==> config.mk <==
export PLATFORM = ihp-sg13g2
export DESIGN_NAME = pipe_shifter
export DESIGN_NICKNAME = d
export VERILOG_FILES = /design/src/rtl/pipe_shifter.sv
export SDC_FILE = /design/constraint.sdc
export NUM_CORES = 1
export LEC_CHECK = 0
export ABC_AREA = 0
export ABC_CLOCK_PERIOD_IN_PS = 2300
export BUFFER_PORTS_ARGS = -buffer_cell sg13g2_buf_2
export CELL_PAD_IN_SITES_DETAIL_PLACEMENT = 0
export CELL_PAD_IN_SITES_GLOBAL_PLACEMENT = 1
export CORE_AREA = 35 35 228 231
export DETAILED_ROUTE_END_ITERATION = 6
export DIE_AREA = 0 0 263 266
export PLACE_DENSITY = 0.66
export SYNTH_ARGS = -nofsm -noshare
export SYNTH_HDL_FRONTEND = slang
export SYNTH_SLANG_ARGS = --single-unit
==> constraint.sdc <==
create_clock -name clk -period 2.3 [get_ports clk]
set_input_delay 0.46 -clock clk [delete_from_list [all_inputs] [get_ports clk]]
set_output_delay 0.46 -clock clk [all_outputs]
set_load 0.03 [all_outputs]
==> src/rtl/pipe_shifter.sv <==
// pipe_shifter: pipelined barrel shifter for the execute stage.
// Performs SLL, SRL, SRA and ROTR by a variable amount. The log2(WIDTH)
// shift levels are spread over STAGES register stages; a valid/ready
// handshake moves each operation, together with its tag, through the
// stages. The pipeline can be stalled by the consumer or flushed.
//
// Ports:
//   clk        rising-edge clock
//   reset      asynchronous active-high reset, clears all state
//   flush      synchronous kill of every in-flight operation
//   in_valid   request present
//   in_ready   unit accepts a request this cycle (combinational)
//   in_data    operand
//   in_shamt   shift amount, 0..WIDTH-1
//   in_mode    00 SLL, 01 SRL, 10 SRA, 11 ROTR
//   in_tag     opaque tag, returned unchanged with the result
//   out_valid  result present (registered)
//   out_ready  consumer accepts the result
//   out_data   shifted result (registered)
//   out_tag    tag of the result (registered)

module pipe_shifter #(
  parameter int unsigned WIDTH  = 32,
  parameter int unsigned STAGES = 2,
  parameter int unsigned TAG_W  = 5,
  localparam int unsigned SHAMT_W = $clog2(WIDTH)
) (
  input  logic               clk,
  input  logic               reset,
  input  logic               flush,
  input  logic               in_valid,
  output logic               in_ready,
  input  logic [WIDTH-1:0]   in_data,
  input  logic [SHAMT_W-1:0] in_shamt,
  input  logic [1:0]         in_mode,
  input  logic [TAG_W-1:0]   in_tag,
  output logic               out_valid,
  input  logic               out_ready,
  output logic [WIDTH-1:0]   out_data,
  output logic [TAG_W-1:0]   out_tag
);

  localparam logic [1:0] MODE_SLL  = 2'b00;
  localparam logic [1:0] MODE_SRL  = 2'b01;
  localparam logic [1:0] MODE_SRA  = 2'b10;
  localparam logic [1:0] MODE_ROTR = 2'b11;

  localparam logic [WIDTH-1:0] ONES = '1;

  // Register stage that owns shift level lvl.
  function automatic int unsigned stage_of(input int unsigned lvl);
    return (lvl * STAGES) / SHAMT_W;
  endfunction

  // One shift level: move the data by 2^lvl positions in the given mode.
  function automatic logic [WIDTH-1:0] shift_level(
    input logic [WIDTH-1:0] d,
    input logic [1:0]       mode,
    input logic             sign,
    input int unsigned      lvl
  );
    int unsigned k;
    k = 32'd1 << lvl;
    case (mode)
      MODE_SLL: shift_level = d << k;
      MODE_SRL: shift_level = d >> k;
      // Fill uses the sign latched from the original operand, never from
      // partially shifted data.
      MODE_SRA: shift_level = (d >> k) | (sign ? ~(ONES >> k) : '0);
      default:  shift_level = (d >> k) | (d << (WIDTH - k));
    endcase
  endfunction

  for (genvar s = 0; s < STAGES; s++) begin : g_stage
    localparam int unsigned S = s;

    logic               src_valid;
    logic [WIDTH-1:0]   src_data;
    logic [SHAMT_W-1:0] src_shamt;
    logic [1:0]         src_mode;
    logic               src_sign;
    logic [TAG_W-1:0]   src_tag;

    logic               next_ready;
    logic               ready;
    logic               load;
    logic [WIDTH-1:0]   shifted;

    logic               valid_q;
    logic [WIDTH-1:0]   data_q;
    logic [TAG_W-1:0]   tag_q;

    // Stage input: the request port for stage 0, the previous register otherwise.
    if (s == 0) begin : g_src_in
      assign src_valid = in_valid && in_ready;
      assign src_data  = in_data;
      assign src_shamt = in_shamt;
      assign src_mode  = in_mode;
      assign src_sign  = in_data[WIDTH-1];
      assign src_tag   = in_tag;
    end else begin : g_src_prev
      assign src_valid = g_stage[s-1].valid_q;
      assign src_data  = g_stage[s-1].data_q;
      assign src_shamt = g_stage[s-1].g_ctrl.shamt_q;
      assign src_mode  = g_stage[s-1].g_ctrl.mode_q;
      assign src_sign  = g_stage[s-1].g_ctrl.sign_q;
      assign src_tag   = g_stage[s-1].tag_q;
    end

    // Readiness propagates backwards from the consumer.
    if (s == STAGES - 1) begin : g_rdy_out
      assign next_ready = out_ready;
    end else begin : g_rdy_next
      assign next_ready = g_stage[s+1].ready;
    end

    assign ready = !valid_q || next_ready;
    assign load  = src_valid && ready && !flush;

    // Levels assigned to this stage, applied in ascending order.
    always_comb begin
      shifted = src_data;
      for (int unsigned i = 0; i < SHAMT_W; i++) begin
        if ((stage_of(i) == S) && (|(src_shamt & (SHAMT_W'(1) << i)))) begin
          shifted = shift_level(shifted, src_mode, src_sign, i);
        end
      end
    end

    // Occupancy: flush empties the stage, otherwise it follows upstream when ready.
    always_ff @(posedge clk or posedge reset) begin
      if (reset) begin
        valid_q <= 1'b0;
      end else if (flush) begin
        valid_q <= 1'b0;
      end else if (ready) begin
        valid_q <= src_valid;
      end
    end

    // Payload only moves with a real operation so a stalled result stays put.
    always_ff @(posedge clk or posedge reset) begin
      if (reset) begin
        data_q <= '0;
        tag_q  <= '0;
      end else if (load) begin
        data_q <= shifted;
        tag_q  <= src_tag;
      end
    end

    // Control travels with the data only where a later stage still needs it.
    if (s < STAGES - 1) begin : g_ctrl
      logic [SHAMT_W-1:0] shamt_q;
      logic [1:0]         mode_q;
      logic               sign_q;

      always_ff @(posedge clk or posedge reset) begin
        if (reset) begin
          shamt_q <= '0;
          mode_q  <= '0;
          sign_q  <= 1'b0;
        end else if (load) begin
          shamt_q <= src_shamt;
          mode_q  <= src_mode;
          sign_q  <= src_sign;
        end
      end
    end
  end

  assign in_ready  = g_stage[0].ready && !flush;
  assign out_valid = g_stage[STAGES-1].valid_q;
  assign out_data  = g_stage[STAGES-1].data_q;
  assign out_tag   = g_stage[STAGES-1].tag_q;

endmodule

# After elaboration in Yosys (flattened, before gate mapping)
# Index checks and enable logic that the tools add are counted.
totals:
  wordCells: 57
  ff_bits: 84
  output_inout_bits: 39
  mem_bits_rw: 0
  latchBits: 0
  memories: 0
  rom_bits: 0
classes:
  mul: 0
  n_div: 0
  n_mux: 19
  n_lt_le_gt_ge: 0
  addsub: 0
  n_reduce_logical: 15
  eq_ne: 4
  n_shift: 0
  n_bitwise: 10
ops:
  columns: ["op", "count"]
  rows:
  - ["one-hot mux 32 bit (3 select lines)", 5]
  - ["two-way mux 32 bit", 10]
  - ["OR 16 x 32 -> 32 bit", 2]
  - ["OR 24 x 32 -> 32 bit", 2]
  - ["OR 28 x 32 -> 32 bit", 2]
  - ["OR 30 x 32 -> 32 bit", 2]
  - ["OR 31 x 32 -> 32 bit", 2]
  - ["logical AND 1 bit", 6]
  - ["== test 2 x 1 -> 1 bit (second input constant)", 2]
  - ["== test 2 bit (second input constant)", 2]
  - ["zero test 2 bit", 2]
  - ["two-way mux 1 bit", 4]
  - ["nonzero test 2 bit", 2]
  - ["zero test 1 bit", 3]
  - ["logical OR 1 bit", 2]

# Logic depth before layout (Yosys ltp)
# Gate-level depths: netlist (run 1).
depth:
  depth_word: 10
  mapped_depth: 10
  ltp_nobuf: 6

# Worst setup path before layout (run 1)
# No wires, ideal clock.
synth_path:
  kind: "input-to-reg"
  start: "input port in_mode[0]"
  end: "register g_stage[0].data_q[10]"
  path_buffers: 3
  cell_stages: 9
  arrival_time_ns: 1.347
  setup_slack_ns: 0.824
  path_cell_list: "buf_8 -> or2_1 -> buf_8 -> buf_16 -> mux2_2 -> o21ai_1 -> a221oi_1 -> nand4_1 -> o21ai_1"
synth_between:
  elab_chain_cells: 9
  word_cells_on_any_way: 13
  cone_classes: "2 x eq/ne; 6 x mux; 4 x bitwise; 1 x reduce/logical"
synth_rtl:
  columns: ["item", "line", "rtl"]
  rows:
  - ["start, declared", "35", "input logic [1:0] in_mode,"]
  - ["== test 2 bit (tied with other cells)", "64", "case (mode)"]
  - ["one-hot mux 32 bit (3 select lines)", "64", null]
  - ["two-way mux 32 bit", "124", "if ((stage_of(i) == S) && (|(src_shamt & (SHAMT_W'(1) << i)))) begin"]
  - ["OR 30 x 32 -> 32 bit (on tied branches)", "70, 69", null]
  - ["one-hot mux 32 bit (3 select lines)", "64", null]
  - ["two-way mux 32 bit", "124", null]
  - ["OR 28 x 32 -> 32 bit (on tied branches)", "70, 69", null]
  - ["one-hot mux 32 bit (3 select lines)", "64", null]
  - ["two-way mux 32 bit *", "124", null]
  - ["end signal, assigned", "147", "data_q <= shifted;"]
  - ["end, declared", "90", "logic [WIDTH-1:0] data_q;"]
# Every way passes the cells marked *; elsewhere a longest branch is shown, timed or not.
# A chain may end at the register's enable or synchronous reset.

# Final worst setup path (run 1)
layout_path:
  start: "input port in_shamt[0]"
  end: "register g_stage[0].data_q[12]"
layout_between:
  elab_chain_cells: 7
  word_cells_on_any_way: 9
  cone_classes: "5 x mux; 4 x bitwise"
layout_rtl:
  columns: ["item", "line", "rtl"]
  rows:
  - ["start, declared", "34", "input logic [SHAMT_W-1:0] in_shamt,"]
  - ["two-way mux 32 bit *", "124", null]
  - ["OR 30 x 32 -> 32 bit (on tied branches)", "70, 69", null]
  - ["one-hot mux 32 bit (3 select lines)", "64", null]
  - ["two-way mux 32 bit *", "124", null]
  - ["OR 28 x 32 -> 32 bit (on tied branches)", "70, 69", null]
  - ["one-hot mux 32 bit (3 select lines)", "64", null]
  - ["two-way mux 32 bit *", "124", null]
# Marked as above.

==> results of run 1 <==
[area by class of cell]
type	instances	area, sq um	share of cell area
clock inverters	15	81.6	0.00530
repair buffers	234	1890	0.123
multi-input cells	800	8610	0.558
clock buffers	17	749	0.0486
flip-flops and latches	81	3970	0.257
inverters	21	120	0.00777
[flip-flops by register name, indices dropped and copies added, names as in the netlist]
name / cells
out_tag: 5
g_stage.g_ctrl.mode_q: 2
out_valid: 1
g_stage.g_ctrl.sign_q: 1
g_stage.tag_q: 5
g_stage.g_ctrl.shamt_q: 2
g_stage.data_q: 32
g_stage.valid_q: 1
out_data: 32
[logic make-up after synthesis]
logic type      after synthesis  synth area share
compound gates              324             0.244
flops                        81             0.284
buf+inv                     135            0.0994
simple gates                385             0.233
mux                          91             0.140
[path summary, 6_finish.rpt]
path	cells past startpoint	to	slack [ps]	startpoint
max in group asynchronous	4	out_data[19]	1350	reset
worst min-delay path	2	out_data[3]	280	out_data[3]
min in group asynchronous	2	out_tag[2]	400	reset
worst max-delay path	10	g_stage[0].data_q[12]	560	in_shamt[0]
worst min register to register	2	out_data[3]	280	out_data[3]
worst max register to register	8	out_data[29]	580	g_stage[0].g_ctrl.mode_q[1]
[per-stage QoR]
stage / instance area [sq um] / power (mW)
after floorplan: 14000 / 3.58
after global placement: 14600 / 4.10
after detailed placement: 14600 / 4.11
after CTS: 15400 / 5.66
after global routing: 15400 / 5.91
final: 15400 / 5.63
[critical path, cell delays in order]
cell and delay (ps):
buf_2 110, buf_2 150, buf_1 170, buf_1 190, nand2_1 220, o21ai_1 140, nand2b_1 120, nand2b_1 80
nand4_1 160, o21ai_1 110
[per-layer routing]
| metal | track usage | up-vias | part of all wire |
|---|---|---|---|
| Metal2 | 0.190 | 3868 | 0.49 |
| Metal5 | 0 | - | 0.0023 |
| Metal3 | 0.130 | 250 | 0.47 |
| Metal4 | 0.000739 | 16 | 0.040 |
| Metal1 | - | 3975 | - |
[layout by cell type, fill, tap and decap left out, types with 35 or more instances in the layout]
cell type and n:
buf_1 133, nor2_1 104, o21ai_1 103, buf_2 99, a21oi_1 93, nand2_1 85
dfrbpq_1 81, mux2_1 75, a21o_1 55, nor2b_1 41, a22oi_1 37, a221oi_1 36
inv_1 35, nor3_1 35
[synth_stat cells (all sizes together) (2+ instances only)]
library cell  count
and2             33
nand2            86
a221oi           36
buf             114
or2              10
nor2            110
dfrbpq           81
o21ai           103
inv              21
nand3            18
mux4             15
nor2b            41
a22oi            37
mux2             76
nand4             9
nor3             38
nand2b           25
a21o             55
or3               2
nor4              3
a21oi            93
nand3b            9
[power by group through the flow]
stage	clock network, mW	registers (mW)	logic, mW
final	1.53	2.50	1.60
after global placement	0	2.51	1.59
after floorplan	0	2.61	0.969
after CTS	1.56	2.50	1.60
after detailed placement	0	2.51	1.59
after global routing	1.62	2.53	1.75
==> flow_summary.json, run 1 <==
{
  "outcome": "complete, but fails checks",
  "violations": "fanout limit",
  "drive_gt1_frac": 0.111,
  "ys_seq_elements": 81,
  "synth_ff_type": "dfrbpq_1",
  "setup-violations-final": 0,
  "syn_inst": 1016,
  "switching_share": 0.285,
  "dieHeight_microns": 266,
  "hold_viol": 0,
  "drt_iter0_drc": 594,
  "cp_data_arrival_time_ps": 1910,
  "taps": 0,
  "clockPowerShare": 0.273,
  "fillers": 2463,
  "timing.final.ws_setup_ps": 560,
  "max_slew_margin": 0.820,
  "grt_antenna_before_repair": 0,
  "cts_tree": "built",
  "hp-class": "flip-flop to flip-flop",
  "clockBufferDepth": 2,
  "avgSynthCellArea_sq_um": 13.7,
  "io_pins": 88,
  "grtUsageTotal": 0.0785,
  "grt_max_degree": 17,
  "ir_drop_uv": 29800,
  "nNetsFinal": 1204,
  "comb_power_share": 0.284,
  "drv_slew": 0,
  "p_seq_frac": 0.444,
  "drv_fanout": 1,
  "grt_pass1_wl_microns": 62300,
  "dr_wl_metal4_microns": 1670,
  "dp_cells": 1136,
  "syn-num-nets": 1065,
  "p_per_area_nw_per_um2": 365,
  "metal2_length_microns": 20600,
  "num_antenna_cells": 0,
  "fin_crit_sh": 0.756,
  "first_pass_iters": 5,
  "min_period_ps": 1740,
  "numClockSinks": 81,
  "crit_path_start_kind": "input port",
  "clk_latency_ps": 300,
  "postCtsSetupBuffers": 0,
  "drtAntennaViolNets": 0,
  "fmax_mhz": 575,
  "rsz0062_at_grt": "no",
  "yosys_warnings": 1,
  "num_rows": 51,
  "fin_skew_ps": 10.2,
  "overflow": 0,
  "coreArea_sq_um": 37200,
  "area_delta_synth_final_pct": 10.4,
  "gp_congestion": 0.500,
  "pre_cts_slack_ps": 278,
  "numCtsBuffers": 17,
  "start_util": 0.375,
  "synth.top_cell.area_share": 0.284,
  "postCtsHoldBufs": 0,
  "die_x_microns": 263,
  "yosysUniqueCellTypes": 32,
  "drc_errors": 0,
  "worst_pin_slew_ps": 452,
  "yosysSeqAreaShare": 0.284,
  "syn-cell-area_sq_um": 14000,
  "dr_total_vias": 8109,
  "instances_no_fill": 1168,
  "final_util": 0.414,
  "metal3_length_microns": 19600,
  "cp-end-kind": "flip-flop",
  "wl_per_cell_microns": 36.0,
  "hpwl_microns": 34600,
  "htree_num_levels": 4,
  "leakagePower_nw": 1410,
  "p_sw_mw": 1.60,
  "clk_pin_slew_worst_paths_ps": 30,
  "grt_pass1_vias": 8310,
  "worstPathMaxFanout": 8,
  "worstPathRequired_ps": 2470,
  "timing.setup.critical_path_class": "input port to flip-flop",
  "dieArea_sq_um": 70000,
  "final.setup.tns_ps": 0,
  "yosysTopAreaCell": "dfrbpq_1",
  "cts_resized": 0,
  "avgViaCountPerCell": 6.94,
  "io_buffers": 87,
  "wl_microns": 42000,
  "hold_slack_ps": 281,
  "max_cap_viol_count": 0,
  "cts-root-buf": "buf_8",
  "synth_area_leaders": "dfrbpq_1 (28%), mux2_1 (9.7%), o21ai_1 (6.7%), a21oi_1 (6.0%), nor2_1 (5.4%)",
  "intPower_mw": 4.02
}
Power figures use the tool's default switching activity.
==> run 2, diff against run 1 <==
--- a/config.mk
+++ b/config.mk
@@ -6,7 +6,7 @@
 export NUM_CORES = 1
 export LEC_CHECK = 0
 export ABC_AREA = 0
-export ABC_CLOCK_PERIOD_IN_PS = 2300
+export ABC_CLOCK_PERIOD_IN_PS = 1700
 export BUFFER_PORTS_ARGS = -buffer_cell sg13g2_buf_2
 export CELL_PAD_IN_SITES_DETAIL_PLACEMENT = 0
 export CELL_PAD_IN_SITES_GLOBAL_PLACEMENT = 1
==> constraint.sdc (replaced) <==
create_clock -name clk -period 1.7 [get_ports clk]
set_input_delay 0.34 -clock clk [delete_from_list [all_inputs] [get_ports clk]]
set_output_delay 0.34 -clock clk [all_outputs]
set_load 0.03 [all_outputs]
==> run 2 against run 1 <==
  * The flow still finishes with violations (fanout limit)
  * First-iteration DRC count down 13%
  * Wire length rose by 1.1%
  * Sequential cell count unchanged
  * Register-to-register slack worse by 290 ps
  * Non-clock buffer count rose by 50
  * Clock-buffer cell count unchanged
  * Sequential share of layout area is 1.2 points lower
  * Cell area rose by 4.7%
  * Via count up 1.8%
  * Worst hold slack lost 78 ps
  * Critical path type is now flip-flop to flip-flop
==> flow_summary.json, run 2 (synthesized netlist as in run 1, its figures left out) <==
{
  "io_pins": 88,
  "drtAntennaViolNets": 0,
  "ir_drop_uv": 7880,
  "overflow": 0,
  "hpwl_microns": 35200,
  "postCtsSetupBuffers": 0,
  "wl_per_cell_microns": 34.9,
  "gp_congestion": 0.517,
  "drive_gt1_frac": 0.142,
  "max_cap_viol_count": 0,
  "dieArea_sq_um": 70000,
  "clk_latency_ps": 300,
  "drv_slew": 0,
  "instances_no_fill": 1218,
  "fin_skew_ps": 11.3,
  "start_util": 0.375,
  "dp_cells": 1186,
  "num_rows": 51,
  "area_delta_synth_final_pct": 15.6,
  "leakagePower_nw": 1390,
  "drc_errors": 0,
  "violations": "fanout limit",
  "numCtsBuffers": 17,
  "crit_path_start_kind": "flip-flop",
  "fmax_mhz": 707,
  "num_antenna_cells": 0,
  "hp-class": "input port to flip-flop",
  "finalPower_mw": 7.71,
  "avgViaCountPerCell": 6.78,
  "cp-end-kind": "flip-flop",
  "mostFrequentLayoutCell": "buf_1",
  "worst_pin_slew_ps": 397,
  "drt_iter0_drc": 516,
  "grt_pass1_wl_microns": 63100,
  "grt_pass1_vias": 8430,
  "dieHeight_microns": 266,
  "setup-violations-final": 0,
  "postCtsHoldBufs": 0,
  "min_period_ps": 1410,
  "drv_fanout": 1,
  "p_per_area_nw_per_um2": 478,
  "first_pass_iters": 5,
  "cts_resized": 0,
  "grtUsageTotal": 0.0793,
  "intPower_mw": 5.52,
  "fin_crit_sh": 0.832,
  "clockPowerShare": 0.270,
  "cp_data_arrival_time_ps": 1590,
  "taps": 0,
  "clk_pin_slew_worst_paths_ps": 30,
  "coreArea_sq_um": 37200,
  "die_x_microns": 263,
  "worstPathMaxFanout": 8,
  "max_slew_margin": 0.842,
  "htree_num_levels": 4,
  "grt_antenna_before_repair": 0,
  "worstPathRequired_ps": 1880,
  "layout_common_cells": "buf_1 (141), buf_2 (119), nor2_1 (104)",
  "final_util": 0.434,
  "numClockSinks": 81,
  "outcome": "complete, but fails checks",
  "final.setup.tns_ps": 0,
  "timing.setup.critical_path_class": "flip-flop to flip-flop",
  "p_seq_frac": 0.437,
  "p_sw_mw": 2.20,
  "comb_power_share": 0.292,
  "cts-root-buf": "buf_8",
  "rsz0062_at_grt": "no",
  "wl_microns": 42500,
  "switching_share": 0.285,
  "nNetsFinal": 1254,
  "dr_total_vias": 8254,
  "clockBufferDepth": 2,
  "grt_max_degree": 17,
  "hold_viol": 0,
  "io_buffers": 87,
  "cts_tree": "built"
}
run 2: cell count changes in the layout (fill, tap and decap cells not counted):
cell   previous run  this run
buf_1           133       141
buf_8             1        19
buf_2            99       119
inv_1            35        34
buf_4             2         6
inv_2             0         1
run 2: routing by layer:
| layer | track usage | vias to the layer above | wire (microns) |
|---|---|---|---|
| Metal1 | - | 4077 | - |
| Metal2 | 0.188 | 3914 | 20700 |
| Metal3 | 0.131 | 259 | 19600 |
| Metal4 | 0.00351 | 4 | 2050 |
| Metal5 | 0.000638 | - | 105 |
run 2: worst paths after layout:
kind,startpoint,end,slack (ps),cells past startpoint
max,g_stage[0].g_ctrl.mode_q[1],out_data[19],290,6
min,flush,out_valid,200,2
max reg2reg,g_stage[0].g_ctrl.mode_q[1],out_data[19],290,6
min reg2reg,out_data[6],out_data[6],280,2
max in group asynchronous,reset,out_data[16],750,5
min in group asynchronous,reset,g_stage[0].tag_q[0],320,2
run 2: per-stage QoR:
step / setup slack (ps) / area, sq um / hold WS (ps)
after floorplan: 344 / 14000 / 272
after global placement: 102 / 15300 / 273
after detailed placement: 86.5 / 15300 / 276
after CTS: 258 / 16100 / 174
after global routing: 128 / 16100 / 172
final: 286 / 16100 / 203
run 2: worst max-delay path, stage by stage, from the launching register on:
cell and delay (ps):
dfrbpq_1 170, buf_1 130, buf_1 190, nor3_2 290, a221oi_1 190, nor3_1 200
a21o_1 120
run 2: final cells by class:
cell class              count  area (sq um)
clock buffers              17           749
inverters                  21           122
multi-input cells         800          8610
repair buffers            284          2610
fillers                  2402         21100
flip-flops and latches     81          3970
clock inverters            15          81.6
run 2: power groups by stage:
stage | registers, mW | logic (mW) | clock network, mW
2_1_floorplan | 3.53 | 1.31 | 0
5_1_grt | 3.42 | 2.47 | 2.19
4_1_cts | 3.38 | 2.26 | 2.12
3_5_place_dp | 3.40 | 2.25 | 0
3_3_place_gp | 3.39 | 2.25 | 0
6_report | 3.37 | 2.25 | 2.09
==> run 3, diff against run 2 <==
--- a/config.mk
+++ b/config.mk
@@ -6,14 +6,14 @@
 export NUM_CORES = 1
 export LEC_CHECK = 0
 export ABC_AREA = 0
-export ABC_CLOCK_PERIOD_IN_PS = 1700
+export ABC_CLOCK_PERIOD_IN_PS = 1300
 export BUFFER_PORTS_ARGS = -buffer_cell sg13g2_buf_2
 export CELL_PAD_IN_SITES_DETAIL_PLACEMENT = 0
 export CELL_PAD_IN_SITES_GLOBAL_PLACEMENT = 1
 export CORE_AREA = 35 35 228 231
 export DETAILED_ROUTE_END_ITERATION = 6
 export DIE_AREA = 0 0 263 266
-export PLACE_DENSITY = 0.66
+export PLACE_DENSITY = 0.68
 export SYNTH_ARGS = -nofsm -noshare
 export SYNTH_HDL_FRONTEND = slang
 export SYNTH_SLANG_ARGS = --single-unit
==> constraint.sdc (replaced) <==
create_clock -name clk -period 1.3 [get_ports clk]
set_input_delay 0.26 -clock clk [delete_from_list [all_inputs] [get_ports clk]]
set_output_delay 0.26 -clock clk [all_outputs]
set_load 0.03 [all_outputs]
==> run 3 against run 2 <==
  * The run still ends with fanout limit unresolved
  * Sequential power is 31% higher
  * Clock-buffer cell count stayed put
  * Critical path depth is 3 higher
  * Worst hold slack worse by 89 ps
  * Critical endpoint is now g_stage[0].data_q[10]
  * Critical path type is now input port to flip-flop
  * Sequential cell count stayed put
==> flow_summary.json, run 3 (synthesized netlist as in run 1, its figures left out) <==
{
  "r2r_slack_ps": 90,
  "fillers": 2353,
  "num_rows": 51,
  "coreArea_sq_um": 37200,
  "nNetsFinal": 1364,
  "numCtsBuffers": 17,
  "grt_antenna_before_repair": 0,
  "rsz0062_at_grt": "yes",
  "hp-class": "input port to flip-flop",
  "ir_drop_uv": 11400,
  "hold_slack_ps": 114,
  "wl_microns": 42400,
  "area_delta_synth_final_pct": 23.7,
  "start_util": 0.375,
  "layout_common_cells": "buf_1 (197), buf_2 (153), nor2_1 (104)",
  "worstPathMaxFanout": 8,
  "drv_slew": 0,
  "num_antenna_cells": 0,
  "die_x_microns": 263,
  "gp_congestion": 0.512,
  "drc_errors": 0,
  "avgViaCountPerCell": 6.51,
  "worst_pin_slew_ps": 311,
  "path_buf_inv": 3,
  "cp_data_arrival_time_ps": 1400,
  "min_period_ps": 1240,
  "drtAntennaViolNets": 0,
  "grt_pass1_wl_microns": 63600,
  "min_to": "out_valid",
  "io_buffers": 87,
  "timing.setup.critical_path_class": "input port to flip-flop",
  "hpwl_microns": 35500,
  "dieArea_sq_um": 70000,
  "hold_viol": 0,
  "max_cap_viol_count": 0,
  "multi_input_area_sq_um": 8620,
  "grt_pass1_vias": 8793,
  "first_pass_iters": 4,
  "critPathMaxStageDelay_ps": 200,
  "rr_worst_depth": 7,
  "r2r-end": "out_data[29]",
  "finalPower_mw": 10.2,
  "cts-root-buf": "buf_8",
  "leakagePower_nw": 1340,
  "seqCellArea_sq_um": 3970,
  "clk_pin_slew_worst_paths_ps": 30,
  "dieHeight_microns": 266,
  "grtUsageTotal": 0.0797,
  "setup-violations-final": 0,
  "violations": "fanout limit",
  "path_cells": "buf_2, or2_1, buf_8, buf_8, mux2_2, o21ai_1, a221oi_1, nand4_1, o21ai_1",
  "max_slew_margin": 0.876,
  "drv_fanout": 1,
  "cp-end-kind": "flip-flop",
  "fmax_mhz": 805,
  "cpMaxStageDelayCell": "nand4_1",
  "overflow": 0,
  "worstHoldStart": "flush",
  "hold-path-cell-count": 2,
  "clockBufferDepth": 2,
  "mostFrequentLayoutCell": "buf_1",
  "numClockSinks": 81,
  "taps": 0,
  "grt_max_degree": 17,
  "io_pins": 88,
  "fin_crit_sh": 0.955,
  "worstPathRequired_ps": 1460,
  "cts_tree": "built",
  "fin_skew_ps": 17.0,
  "clk_latency_ps": 310,
  "dr_total_vias": 8642,
  "htree_num_levels": 4,
  "outcome": "complete, but fails checks",
  "wl_per_cell_microns": 31.9,
  "r2r-start": "g_stage[0].g_ctrl.mode_q[0]",
  "crit_family": "compound AO/OA/AOI/OAI gates",
  "drive_gt1_frac": 0.173,
  "drt_iter0_drc": 527,
  "p_per_area_nw_per_um2": 593,
  "crit_path_start_kind": "input port"
}
-- run 3: cell types whose count changed in the layout (fill, tap and decap cells not counted), sizes merged --
| cell | change |
|---|---|
| buf | +110 |
-- run 3: cell type report --
type,instances,area share
multi-input cells,800,0.499
flip-flops and latches,81,0.230
clock inverters,15,0.00473
clock buffers,17,0.0434
repair buffers,394,0.216
inverters,21,0.00704
-- run 3: how the worst max path moves through the flow --
stage,startpoint,to,slack (ps),cells past startpoint
detailed placement,in_mode[0],g_stage[0].data_q[10],-230,9
global placement,in_mode[0],g_stage[0].data_q[10],-270,9
finish,in_mode[0],g_stage[0].data_q[10],60,9
floorplan,in_mode[0],g_stage[0].data_q[10],20,9
CTS,g_stage[0].g_ctrl.mode_q[1],out_data[29],30,7
global route,in_mode[0],g_stage[0].data_q[10],-20,9
-- run 3: routing by layer --
| metal | wire length [microns] | up-vias | track usage | share of wire |
|---|---|---|---|---|
| Metal5 | 34 | - | 0 | 0.00080 |
| Metal3 | 20000 | 277 | 0.135 | 0.47 |
| Metal2 | 20500 | 4047 | 0.188 | 0.48 |
| Metal4 | 1920 | 4 | 0.000862 | 0.045 |
| Metal1 | - | 4314 | - | - |
-- run 3: repair_timing --
action,in CTS,in global routing
gates resized for setup,2,7
endpoints found under the setup margin,7,20
pin swaps,0,2
hold buffers,0,0
setup buffers,0,0
-- run 3: through the flow --
step / area (sq um) / util / worst slack [ps] / std cells / TNS [ps]
2_1_floorplan: 14000 / - / 23.6 / 1016 / 0
3_3_place_gp: 16400 / 0.441 / -271 / 1296 / -4360
3_5_place_dp: 16400 / 0.441 / -233 / 1296 / -4670
4_1_cts: 17300 / 0.464 / 28.2 / 1328 / 0
5_1_grt: 17300 / 0.464 / -15.6 / 1328 / -15.6
6_report: 17300 / 0.464 / 57.9 / 1328 / 0
-- run 3: where the power goes --
| part | switching, mW | internal, mW |
|---|---|---|
| clock | 0.828 | 1.88 |
| combinational | 1.74 | 1.39 |
| sequential | 0.314 | 4.09 |
-- run 3: worst register-to-register path: stages, from the launching register on --
cell and delay, ps:
dfrbpq_1 220, buf_2 150, and2_1 190, buf_8 130, buf_1 90, a221oi_1 110
nor3_1 120, a21o_1 100
